==> src/rtl/div_seq_ctrl_pkg.sv <==
// Shared types and constants for the sequential restoring divider.
package div_seq_ctrl_pkg;

    localparam int DIV_W = 8;
    localparam int REM_W = 9;
    localparam logic [2:0] ITER_LAST = 3'd7;

    typedef enum logic [1:0] {
        IDLE = 2'd0,
        RUN  = 2'd1,
        DONE = 2'd2
    } state_e;

endpackage

==> src/rtl/div_seq_ctrl_if.sv <==
// Handshake and operand/result bus between a requester and the divider.
interface div_seq_ctrl_if;
    import div_seq_ctrl_pkg::*;

    logic             start;
    logic [DIV_W-1:0] dividend;
    logic [DIV_W-1:0] divisor;
    logic             busy;
    logic             done;
    logic             div_zero;
    logic [DIV_W-1:0] quotient;
    logic [DIV_W-1:0] remainder;

    modport master (
        output start, dividend, divisor,
        input  busy, done, div_zero, quotient, remainder
    );

    modport slave (
        input  start, dividend, divisor,
        output busy, done, div_zero, quotient, remainder
    );

endinterface

==> src/rtl/div_seq_ctrl_stage.sv <==
// One restoring-division step: shift in the next dividend bit, trial-subtract the divisor.
module div_seq_ctrl_stage
    import div_seq_ctrl_pkg::*;
(
    input  logic [REM_W-1:0] rem_in,
    input  logic             top_bit,
    input  logic [DIV_W-1:0] b,
    output logic [REM_W-1:0] rem_out,
    output logic             q_bit
);

    logic [REM_W:0] shifted;
    logic [REM_W:0] b_ext;

    // Shift the partial remainder left and keep the difference only when it does not go negative.
    always_comb begin
        shifted = {rem_in, top_bit};
        b_ext   = {2'b00, b};
        q_bit   = (shifted >= b_ext);
        rem_out = q_bit ? REM_W'(shifted - b_ext) : shifted[REM_W-1:0];
    end

endmodule

==> src/rtl/div_seq_ctrl.sv <==
// Sequential 8-bit unsigned divider: one shared restoring stage reused over 8 RUN cycles.
module div_seq_ctrl
    import div_seq_ctrl_pkg::*;
(
    input  logic          clk,
    input  logic          rst,
    div_seq_ctrl_if.slave bus
);

    state_e           state_q, state_d;
    logic [DIV_W-1:0] a_sh_q, a_sh_d;
    logic [DIV_W-1:0] b_q, b_d;
    logic [REM_W-1:0] rem_q, rem_d;
    logic [2:0]       cnt_q, cnt_d;
    logic             busy_q, busy_d;
    logic             done_q, done_d;
    logic             div_zero_q, div_zero_d;
    logic [DIV_W-1:0] quotient_q, quotient_d;
    logic [DIV_W-1:0] remainder_q, remainder_d;

    logic [REM_W-1:0] stage_rem;
    logic             stage_q_bit;

    div_seq_ctrl_stage u_div_stage (
        .rem_in  (rem_q),
        .top_bit (a_sh_q[DIV_W-1]),
        .b       (b_q),
        .rem_out (stage_rem),
        .q_bit   (stage_q_bit)
    );

    // Next-state and registered-output decode; results load on the edge that enters DONE.
    always_comb begin
        state_d     = state_q;
        a_sh_d      = a_sh_q;
        b_d         = b_q;
        rem_d       = rem_q;
        cnt_d       = cnt_q;
        busy_d      = busy_q;
        done_d      = 1'b0;
        div_zero_d  = div_zero_q;
        quotient_d  = quotient_q;
        remainder_d = remainder_q;
        case (state_q)
            IDLE: begin
                if (bus.start) begin
                    busy_d = 1'b1;
                    if (bus.divisor != '0) begin
                        a_sh_d     = bus.dividend;
                        b_d        = bus.divisor;
                        rem_d      = '0;
                        cnt_d      = '0;
                        div_zero_d = 1'b0;
                        state_d    = RUN;
                    end else begin
                        done_d      = 1'b1;
                        div_zero_d  = 1'b1;
                        quotient_d  = '1;
                        remainder_d = bus.dividend;
                        state_d     = DONE;
                    end
                end
            end
            RUN: begin
                rem_d  = stage_rem;
                a_sh_d = {a_sh_q[DIV_W-2:0], stage_q_bit};
                cnt_d  = cnt_q + 3'd1;
                if (cnt_q == ITER_LAST) begin
                    done_d      = 1'b1;
                    quotient_d  = {a_sh_q[DIV_W-2:0], stage_q_bit};
                    remainder_d = stage_rem[DIV_W-1:0];
                    state_d     = DONE;
                end
            end
            DONE: begin
                busy_d  = 1'b0;
                state_d = IDLE;
            end
            default: begin
                busy_d  = 1'b0;
                state_d = IDLE;
            end
        endcase
    end

    // State and datapath registers with synchronous reset.
    always_ff @(posedge clk) begin
        if (rst) begin
            state_q     <= IDLE;
            a_sh_q      <= '0;
            b_q         <= '0;
            rem_q       <= '0;
            cnt_q       <= '0;
            busy_q      <= 1'b0;
            done_q      <= 1'b0;
            div_zero_q  <= 1'b0;
            quotient_q  <= '0;
            remainder_q <= '0;
        end else begin
            state_q     <= state_d;
            a_sh_q      <= a_sh_d;
            b_q         <= b_d;
            rem_q       <= rem_d;
            cnt_q       <= cnt_d;
            busy_q      <= busy_d;
            done_q      <= done_d;
            div_zero_q  <= div_zero_d;
            quotient_q  <= quotient_d;
            remainder_q <= remainder_d;
        end
    end

    assign bus.busy      = busy_q;
    assign bus.done      = done_q;
    assign bus.div_zero  = div_zero_q;
    assign bus.quotient  = quotient_q;
    assign bus.remainder = remainder_q;

endmodule
==> src/flat_wrapper.sv <==
// flat-port wrapper written by rule: the top's interface ports become plain ports
module div_seq_ctrl_flat import div_seq_ctrl_pkg::*;
  (clk, rst, bus_start, bus_dividend, bus_divisor, bus_busy, bus_done, bus_div_zero, bus_quotient, bus_remainder);
  div_seq_ctrl_if bus_i ();
  input  logic clk;
  input  logic rst;
  input wire logic [$bits(bus_i.start)-1:0] bus_start;
  input wire logic [$bits(bus_i.dividend)-1:0] bus_dividend;
  input wire logic [$bits(bus_i.divisor)-1:0] bus_divisor;
  output wire logic [$bits(bus_i.busy)-1:0] bus_busy;
  output wire logic [$bits(bus_i.done)-1:0] bus_done;
  output wire logic [$bits(bus_i.div_zero)-1:0] bus_div_zero;
  output wire logic [$bits(bus_i.quotient)-1:0] bus_quotient;
  output wire logic [$bits(bus_i.remainder)-1:0] bus_remainder;
  assign bus_i.start = bus_start;
  assign bus_i.dividend = bus_dividend;
  assign bus_i.divisor = bus_divisor;
  assign bus_busy = bus_i.busy;
  assign bus_done = bus_i.done;
  assign bus_div_zero = bus_i.div_zero;
  assign bus_quotient = bus_i.quotient;
  assign bus_remainder = bus_i.remainder;
  div_seq_ctrl u_core (.clk(clk), .rst(rst), .bus(bus_i));
endmodule
==> config.mk <==
export PLATFORM = ihp-sg13g2
export DESIGN_NAME = div_seq_ctrl_flat
export DESIGN_NICKNAME = d
export VERILOG_FILES = /design/src/rtl/div_seq_ctrl_pkg.sv /design/src/rtl/div_seq_ctrl_if.sv /design/src/rtl/div_seq_ctrl_stage.sv /design/src/rtl/div_seq_ctrl.sv /design/src/flat_wrapper.sv
export SDC_FILE = /design/constraint.sdc
export NUM_CORES = 1
export LEC_CHECK = 0
export BUFFER_PORTS_ARGS = -buffer_cell sg13g2_buf_2
export CAP_MARGIN = 20
export CORE_UTILIZATION = 58
export DETAILED_ROUTE_END_ITERATION = 8
export PLACE_DENSITY = 0.91
export SYNTH_ARGS = -nofsm -noshare
export SYNTH_HDL_FRONTEND = slang
export SYNTH_SLANG_ARGS = --single-unit
==> constraint.sdc <==
create_clock -name clk -period 2 [get_ports clk]
set_input_delay 0.2 -clock clk [delete_from_list [all_inputs] [get_ports clk]]
set_output_delay 0.2 -clock clk [all_outputs]
set_load 0.01 [all_outputs]
Word-level counts from Yosys, hierarchy flattened. Cells that the tools add are included.

Register bits: 49. Output and inout port bits: 19. Word-level logic and storage cells: 57. Bits of input ports: 19.

Add/sub/neg operators: 2. Bitwise logic cells: 1. Muxes and demuxes: 28. Reductions and logical operators: 9. $lt $le $gt $ge: 1. Equality and inequality tests: 6.

Operators by type and width (number): 8-bit two-way mux (8); 8-bit case mux with 2 select lines (3); 9-bit two-way mux (3); 9-bit case mux with 2 select lines (1); 10-bit by 8-bit >= comparator with 1-bit output (1); 9-bit by 8-bit subtractor with 9-bit output (1); 8-bit nonzero test (1); 2-bit two-way mux (3); 3-bit two-way mux (2); 3-bit case mux with 2 select lines (1); 2-bit AND reduction (3); 3-bit AND reduction (2); 1-bit two-way mux (4); 2-bit by 1-bit != test with 1-bit output (second input constant) (2); 2-bit != test (second input constant) (2); 1-bit case mux with 2 select lines (2); 2-bit case mux with 2 select lines (1); 4-bit AND reduction (1); 3-bit by 1-bit adder with 3-bit output (second input constant) (1); 3-bit equality test (second input constant) (1); 2-bit by 1-bit equality test with 1-bit output (second input constant) (1); 2-bit logical NOT (1); 2-bit nonzero test (1); 1-bit NOT (1).

Depth between registers and ports, before layout. Gate-level depths: netlist of the first run.

Depth after elaboration: 4. Mapped depth: 9. Mapped depth without buffers: 8.

Modules after synthesis. Synthesis of the first run repeated with hierarchy kept, for this count alone.

Cells, all modules: 328. Area total of the unflattened synthesis: 5119.7 um2.

Modules (own cells, without submodules): div_seq_ctrl (area an instance 4196.4 um2, instances 1, cells each 236, seq. area each 2400.5 um2); div_seq_ctrl_stage (area an instance 923.4 um2, instances 1, cells each 92, seq. area each 0.0 um2).

Worst setup path after synthesis of the first run. No wires, ideal clock.

Kind: register -> register. From: register u_core.b_q[0]. To: register u_core.remainder_q[5] (netlist: u_core.bus.remainder[5]). Arrival: 1.380 ns. Path slack: 0.482 ns. Cell stages (with the launch flop): 10. Path buffers: 1. Period minus slack after synthesis: 1.518 ns. Cell sequence: dfrbpq_1 nor2b_2 a21o_1 buf_4 o21ai_1 a221oi_1 nor2_2 nand3_1 mux2_1 a221oi_1.

Longest elaborated chain between the ends: 4. Elaborated cells on any way between the ends: 5.

RTL lines: start, declared (RTL line div_seq_ctrl.sv:12) `logic [DIV_W-1:0] b_q, b_d;`; start signal, assigned (RTL line div_seq_ctrl.sv:91) `b_q <= '0;`; start signal, assigned (RTL line div_seq_ctrl.sv:102) `b_q <= b_d;`; 9-bit by 8-bit subtractor with 9-bit output or 10-bit by 8-bit >= comparator with 1-bit output (tied branches) (RTL line div_seq_ctrl_stage.sv:20, div_seq_ctrl_stage.sv:19); 9-bit two-way mux (*) (RTL line div_seq_ctrl_stage.sv:20) `rem_out = q_bit ? REM_W'(shifted - b_ext) : shifted[REM_W-1:0];`; 8-bit two-way mux (*) (RTL line div_seq_ctrl.sv:68) `if (cnt_q == ITER_LAST) begin`; 8-bit case mux with 2 select lines (*) (RTL line div_seq_ctrl.sv:44) `case (state_q)`; end signal, assigned (RTL line div_seq_ctrl.sv:109) `remainder_q <= remainder_d;`; end, declared (RTL line div_seq_ctrl.sv:19) `logic [DIV_W-1:0] remainder_q, remainder_d;`.

Mark *: on every way between the ends. The rest lies on a longest branch, timed or not. The select of a mux whose other input is x is not followed. A chain may end at the register's enable or synchronous reset.

Worst setup path in the final report of the first run. Same ends and word-level chain as after synthesis.

==> run metrics, run 1 <==
status finished, final reports clean; input/output buffers 37; Initial Utilization 0.613; CORE AREA 7930 sq um; Mapped Cells 319; DRT iter0 DRCs 181; clk slew on worst S/H paths 0.05 ns; first-pass GRT wire length 14.6 mm; Tapcells 0; minimum clock period 1.79 ns; RSZ-0062 raised after global routing no; CP max stage cell a221oi_1; crit path from u_core.b_q[0]$_SDFFE_PP0P_; Worst-Margin Slew 0.416 ns; cts bufs inserted 9; worst-path cell chain nor2b_2, a21o_1, o21ai_1, a221oi_1, nor2_2, nand3_1, mux2_1, a221oi_1; Routed wire per std cell 21.3 um; Clock Latency Late Sink 0.24 ns; area added between synthesis and finish 17.1%; element type at the critical path end register; routed vias 2418; Final Instance Count excl. Fillers 424; I/O pins 38; Clock Path Buffers 2; H-tree levels 3; Hold Buf Count CTS 0; Die H 127 um; FP Rows 23; Synth Warn # 1; drt total wl 9.03 mm; die width 127 um; final setup fails 0; most used cell, CP a221oi_1; Design Power 2.03 mW; slowest stage delay, CP 0.39 ns; WP data required 2.10 ns; Netlist Area Pre-Place 4860 sq um; Final Util 0.718; post-CTS setup buffer count 0; commonest non-fill, non-tap cells in the layout nand2_1, dfrbpq_1, tiehi; sequential share of the synthesized area 0.494; final worst slack 0.207 ns; hold path start rst; Final Hold Viols 0; die area 16000 sq um; grt ovf 0; CTS-repair resized insts 0; detailed placement HPWL 7.21 mm; antenna viol nets, final 0; Static Leakage 166 nW; crit path max fanout 6; max-fanout violation count 0; Cells after DPL 408; commonest non-fill, non-tap cell in the layout nand2_1; routability cong. 0.467; worst setup path category reg -> reg; Clock Skew 0.00749 ns; CTS Sinks 49; f_max 0.558 GHz; largest net degree at the start of global routing 9; CTS tree done; Seq cells post-synth 49; syn avg cell area 15.2 sq um; Remaining DRCs 0; initial antenna violation count 0; Power Density 357 nW/um^2; maximum vdd drop 6.06 mV; Slew headroom 0.834; worst r2r src u_core.b_q[0]$_SDFFE_PP0P_; ANT cells 0; WP data arrival 1.90 ns; max-cap viol count 0; total track usage 0.0810; vias in the first global route 2347; Final period util 0.897; Yosys cell types 32; Worst Setup Start Kind register; Initial DRT Pass Iterations 4; # nets final 438; via/cell ratio 5.70; Setup TNS Final 0 ns; pre-CTS WS 0.254 ns; Min-Delay Path Class in -> reg; Max Transition Viols Final 0; share of cells above drive strength 1 0.120; clock tree root driver cell buf_4
[final timing paths]
check | end | slack, ns | depth (start not counted)
min reg2reg | u_core.b_q[6]$_SDFFE_PP0P_ | 0.31 | 2
max | u_core.bus.remainder[5]$_SDFFE_PP0P_ | 0.21 | 8
max reg2reg | u_core.bus.remainder[5]$_SDFFE_PP0P_ | 0.21 | 8
min | u_core.bus.quotient[0]$_SDFFE_PP0P_ | 0.12 | 2
[area by class of cell]
| type | instances | area, sq um |
|---|---|---|
| flip-flops and latches | 49 | 2400 |
| multi-input cells | 240 | 2220 |
| fillers | 376 | 2240 |
| clock inverters | 7 | 38.1 |
| inverters | 12 | 65.3 |
| tie cells | 49 | 356 |
| clock buffers | 9 | 131 |
| repair buffers | 58 | 488 |
[metrics by stage]
stage,instance area [sq um],hold WS (ns)
global placement,5520,0.290
floorplan,5210,0.278
global route,5690,0.0993
detailed placement,5520,0.302
CTS,5690,0.110
finish,5690,0.120
[critical path: cells and delay by family, from the launching register on]
kind / cells / cell delay, ns
AOI/OAI and AO/OA: 4 / 0.85
DFF: 1 / 0.20
muxes: 1 / 0.18
and+or+nand+nor: 3 / 0.43
[power breakdown]
group / internal (mW) / switching, mW / total, mW
registers: 1.37 / 0.0241 / 1.39
clock network: 0.176 / 0.221 / 0.398
logic: 0.0940 / 0.148 / 0.242
total: 1.64 / 0.394 / 2.03
[metal layers]
| metal | share of wire | wire length [um] | vias up | GRT usage |
|---|---|---|---|---|
| Metal3 | 0.39 | 3510 | 75 | 0.111 |
| Metal4 | 0.036 | 324 | 0 | 0 |
| Metal5 | 0 | 0 | - | 0 |
| Metal2 | 0.58 | 5190 | 1059 | 0.228 |
| Metal1 | - | - | 1284 | - |
[cells by family after synthesis]
| group | share of synthesized area |
|---|---|
| mux | 0.00373 |
| buf+inv | 0.0493 |
| xor+xnor | 0.0358 |
| simple gates | 0.252 |
| flops | 0.494 |
| other cells | 0.00149 |
| compound gates | 0.165 |
[cells in the mapped netlist]
master	n	area (sq um)
buf_1	11	79.8
xor2_1	6	87.1
nand3_1	3	27.2
and3_1	1	12.7
nand2_1	51	370
a22oi_1	6	65.1
or3_2	1	14.5
nor4_1	2	21.8
mux2_1	1	18.1
inv_1	12	65.3
nor2_1	32	232
nand4_1	1	10.9
nor3_1	24	218
or2_2	1	10.9
nor2_2	2	21.8
o21ai_1	16	145
nor2b_2	1	12.7
buf_8	2	47.2
nand3b_1	1	12.7
or2_1	3	27.2
xnor2_1	6	87.1
a21o_1	5	63.5
tiehi	1	7.26
a21oi_1	42	381
dfrbpq_1	49	2400
nand2b_1	10	90.7
a221oi_1	10	145
nor2b_1	9	81.6
or3_1	1	12.7
and2_1	5	45.4
buf_2	2	18.1
buf_4	2	29.0
[registers in the layout, indices dropped and copies added, names as in the netlist]
name,cells
u_core.state_q,2
u_core.cnt_q,3
u_core.bus.quotient,8
u_core.bus.busy,1
u_core.bus.div_zero,1
u_core.b_q,8
u_core.rem_q,9
u_core.bus.remainder,8
u_core.bus.done,1
u_core.a_sh_q,8
No activity file was read; power rests on OpenSTA's default activity.
==> run 2: changes to the inputs <==
--- a/config.mk
+++ b/config.mk
@@ -10,6 +10,7 @@
 export CORE_UTILIZATION = 58
 export DETAILED_ROUTE_END_ITERATION = 8
 export PLACE_DENSITY = 0.91
+export RECOVER_POWER = 25
 export SYNTH_ARGS = -nofsm -noshare
 export SYNTH_HDL_FRONTEND = slang
 export SYNTH_SLANG_ARGS = --single-unit
==> run 2 against run 1 <==
Compared with the run above:
- combinational power barely moved
- sequential power barely moved
- sequential cell count did not move
- via count rose by 0.66%
- cell count did not move
- power barely moved
==> run metrics, run 2 (same netlist as run 1, synthesis figures left out) <==
total track usage 0.0810 (unchanged); Die H 127 um (unchanged); clk slew on worst S/H paths 0.05 ns (about the same); commonest non-fill, non-tap cell in the layout nand2_1; share of cells above drive strength 1 0.0825 (-0.0377); Clock Skew 0.00758 ns (+0.0000909 ns); Metal2 wire length 5.18 mm (-0.25%); CTS Sinks 49 (unchanged); Worst-Margin Slew 0.416 ns (+0.000465 ns); Power Density 359 nW/um^2 (+0.53%); FP Rows 23 (unchanged); detailed placement HPWL 7.21 mm (unchanged); area added between synthesis and finish 16.5%; Setup TNS Final 0 ns (unchanged); element type at the critical path end register; Remaining DRCs 0 (unchanged); CTS-repair resized insts 0 (unchanged); Clock Path Buffers 2 (unchanged); initial antenna violation count 0 (unchanged); Max Transition Viols Final 0 (unchanged); ANT cells 0 (unchanged); die area 16000 sq um (unchanged); Hold Buf Count CTS 0 (unchanged); # nets final 438 (unchanged); first-pass GRT wire length 14.6 mm (unchanged); max-fanout violation count 0 (unchanged); WP data required 2.10 ns (about the same); routed vias 2434 (+0.66%); via/cell ratio 5.74 (+0.66%); crit path max fanout 6 (unchanged); maximum vdd drop 3.99 mV (-34%); Slew headroom 0.834 (about the same); Initial Utilization 0.613 (unchanged); final worst slack 0.207 ns (+0.000547 ns); Static Leakage 166 nW (-0.37%); final setup fails 0 (unchanged); max-cap viol count 0 (unchanged); vias in the first global route 2347 (unchanged); antenna viol nets, final 0 (unchanged); Routed wire per std cell 21.3 um (about the same); H-tree levels 3 (unchanged); minimum clock period 1.79 ns (-0.000547 ns); post-CTS setup buffer count 0 (unchanged); routability cong. 0.467 (unchanged); f_max 0.558 GHz (about the same); die width 127 um (unchanged); Final period util 0.896 (about the same); worst setup path category reg -> reg; Clock Latency Late Sink 0.24 ns (about the same); grt ovf 0 (unchanged); drt total wl 9.03 mm (about the same); RSZ-0062 raised after global routing no; CTS tree done; pre-CTS WS 0.254 ns (unchanged); input/output buffers 37 (unchanged); cts bufs inserted 9 (unchanged); I/O pins 38 (unchanged); Min-Delay Path Class in -> reg; status finished, final reports clean; clock tree root driver cell buf_4; Tapcells 0 (unchanged); Final Hold Viols 0 (unchanged); Initial DRT Pass Iterations 4 (unchanged); Largest register FFs 9 (unchanged); Metal3 wire length 3.54 mm (+0.91%); Metal4 WL post-DR 303 um (-6.5%); Worst Setup Start Kind register; Reg with most FFs u_core.rem_q; largest net degree at the start of global routing 9 (unchanged); Final Hold Slack 0.140 ns (+0.0200 ns); Fillers 382 (+1.6%); CORE AREA 7930 sq um (unchanged); commonest non-fill, non-tap cells in the layout nand2_1, dfrbpq_1, tiehi; DRT iter0 DRCs 191 (+5.5%); WP data arrival 1.90 ns (about the same)
-- run 2: stage by stage --
step,std cells,total power [mW],area [sq um],utilization
2_1_floorplan,367,1.58,5210,-
3_3_place_gp,408,1.63,5520,0.697
3_5_place_dp,408,1.64,5520,0.697
4_1_cts,424,2.03,5690,0.718
5_1_grt,424,2.11,5660,0.714
6_report,424,2.03,5660,0.714
-- run 2: routing by layer --
layer,GRT usage,part of all wire
Metal5,0,0.00089
Metal3,0.111,0.39
Metal2,0.228,0.57
Metal4,0,0.034
-- run 2: worst paths after layout --
check	start	end	slack, ns	cells after the start
max	u_core.b_q[0]$_SDFFE_PP0P_	u_core.bus.remainder[5]$_SDFFE_PP0P_	0.21	8
min	bus_divisor[4]	u_core.b_q[4]$_SDFFE_PP0P_	0.14	3
max reg2reg	u_core.b_q[0]$_SDFFE_PP0P_	u_core.bus.remainder[5]$_SDFFE_PP0P_	0.21	8
min reg2reg	u_core.b_q[6]$_SDFFE_PP0P_	u_core.b_q[6]$_SDFFE_PP0P_	0.31	2
-- run 2: area by class of cell --
class / count / area [sq um] / area share
inverter: 12 / 65.3 / 0.0115
tie: 49 / 356 / 0.0628
timing repair buffer: 58 / 459 / 0.0810
sequential: 49 / 2400 / 0.424
multi-input combinational: 240 / 2220 / 0.391
clock buffer: 9 / 131 / 0.0231
clock inverter: 7 / 38.1 / 0.00673
-- run 2: worst max-delay path, cell delays in order, from the launching register on --
cell and delay, ns:
dfrbpq_1 0.20, nor2b_2 0.13, a21o_1 0.19, o21ai_1 0.16
a221oi_1 0.39, nor2_2 0.17, nand3_1 0.12, mux2_1 0.18
a221oi_1 0.11
-- run 2: power by group --
part	switching (mW)	internal [mW]	total [mW]
registers	0.0243	1.37	1.39
logic	0.149	0.0937	0.242
clock network	0.222	0.176	0.398
total	0.394	1.64	2.03
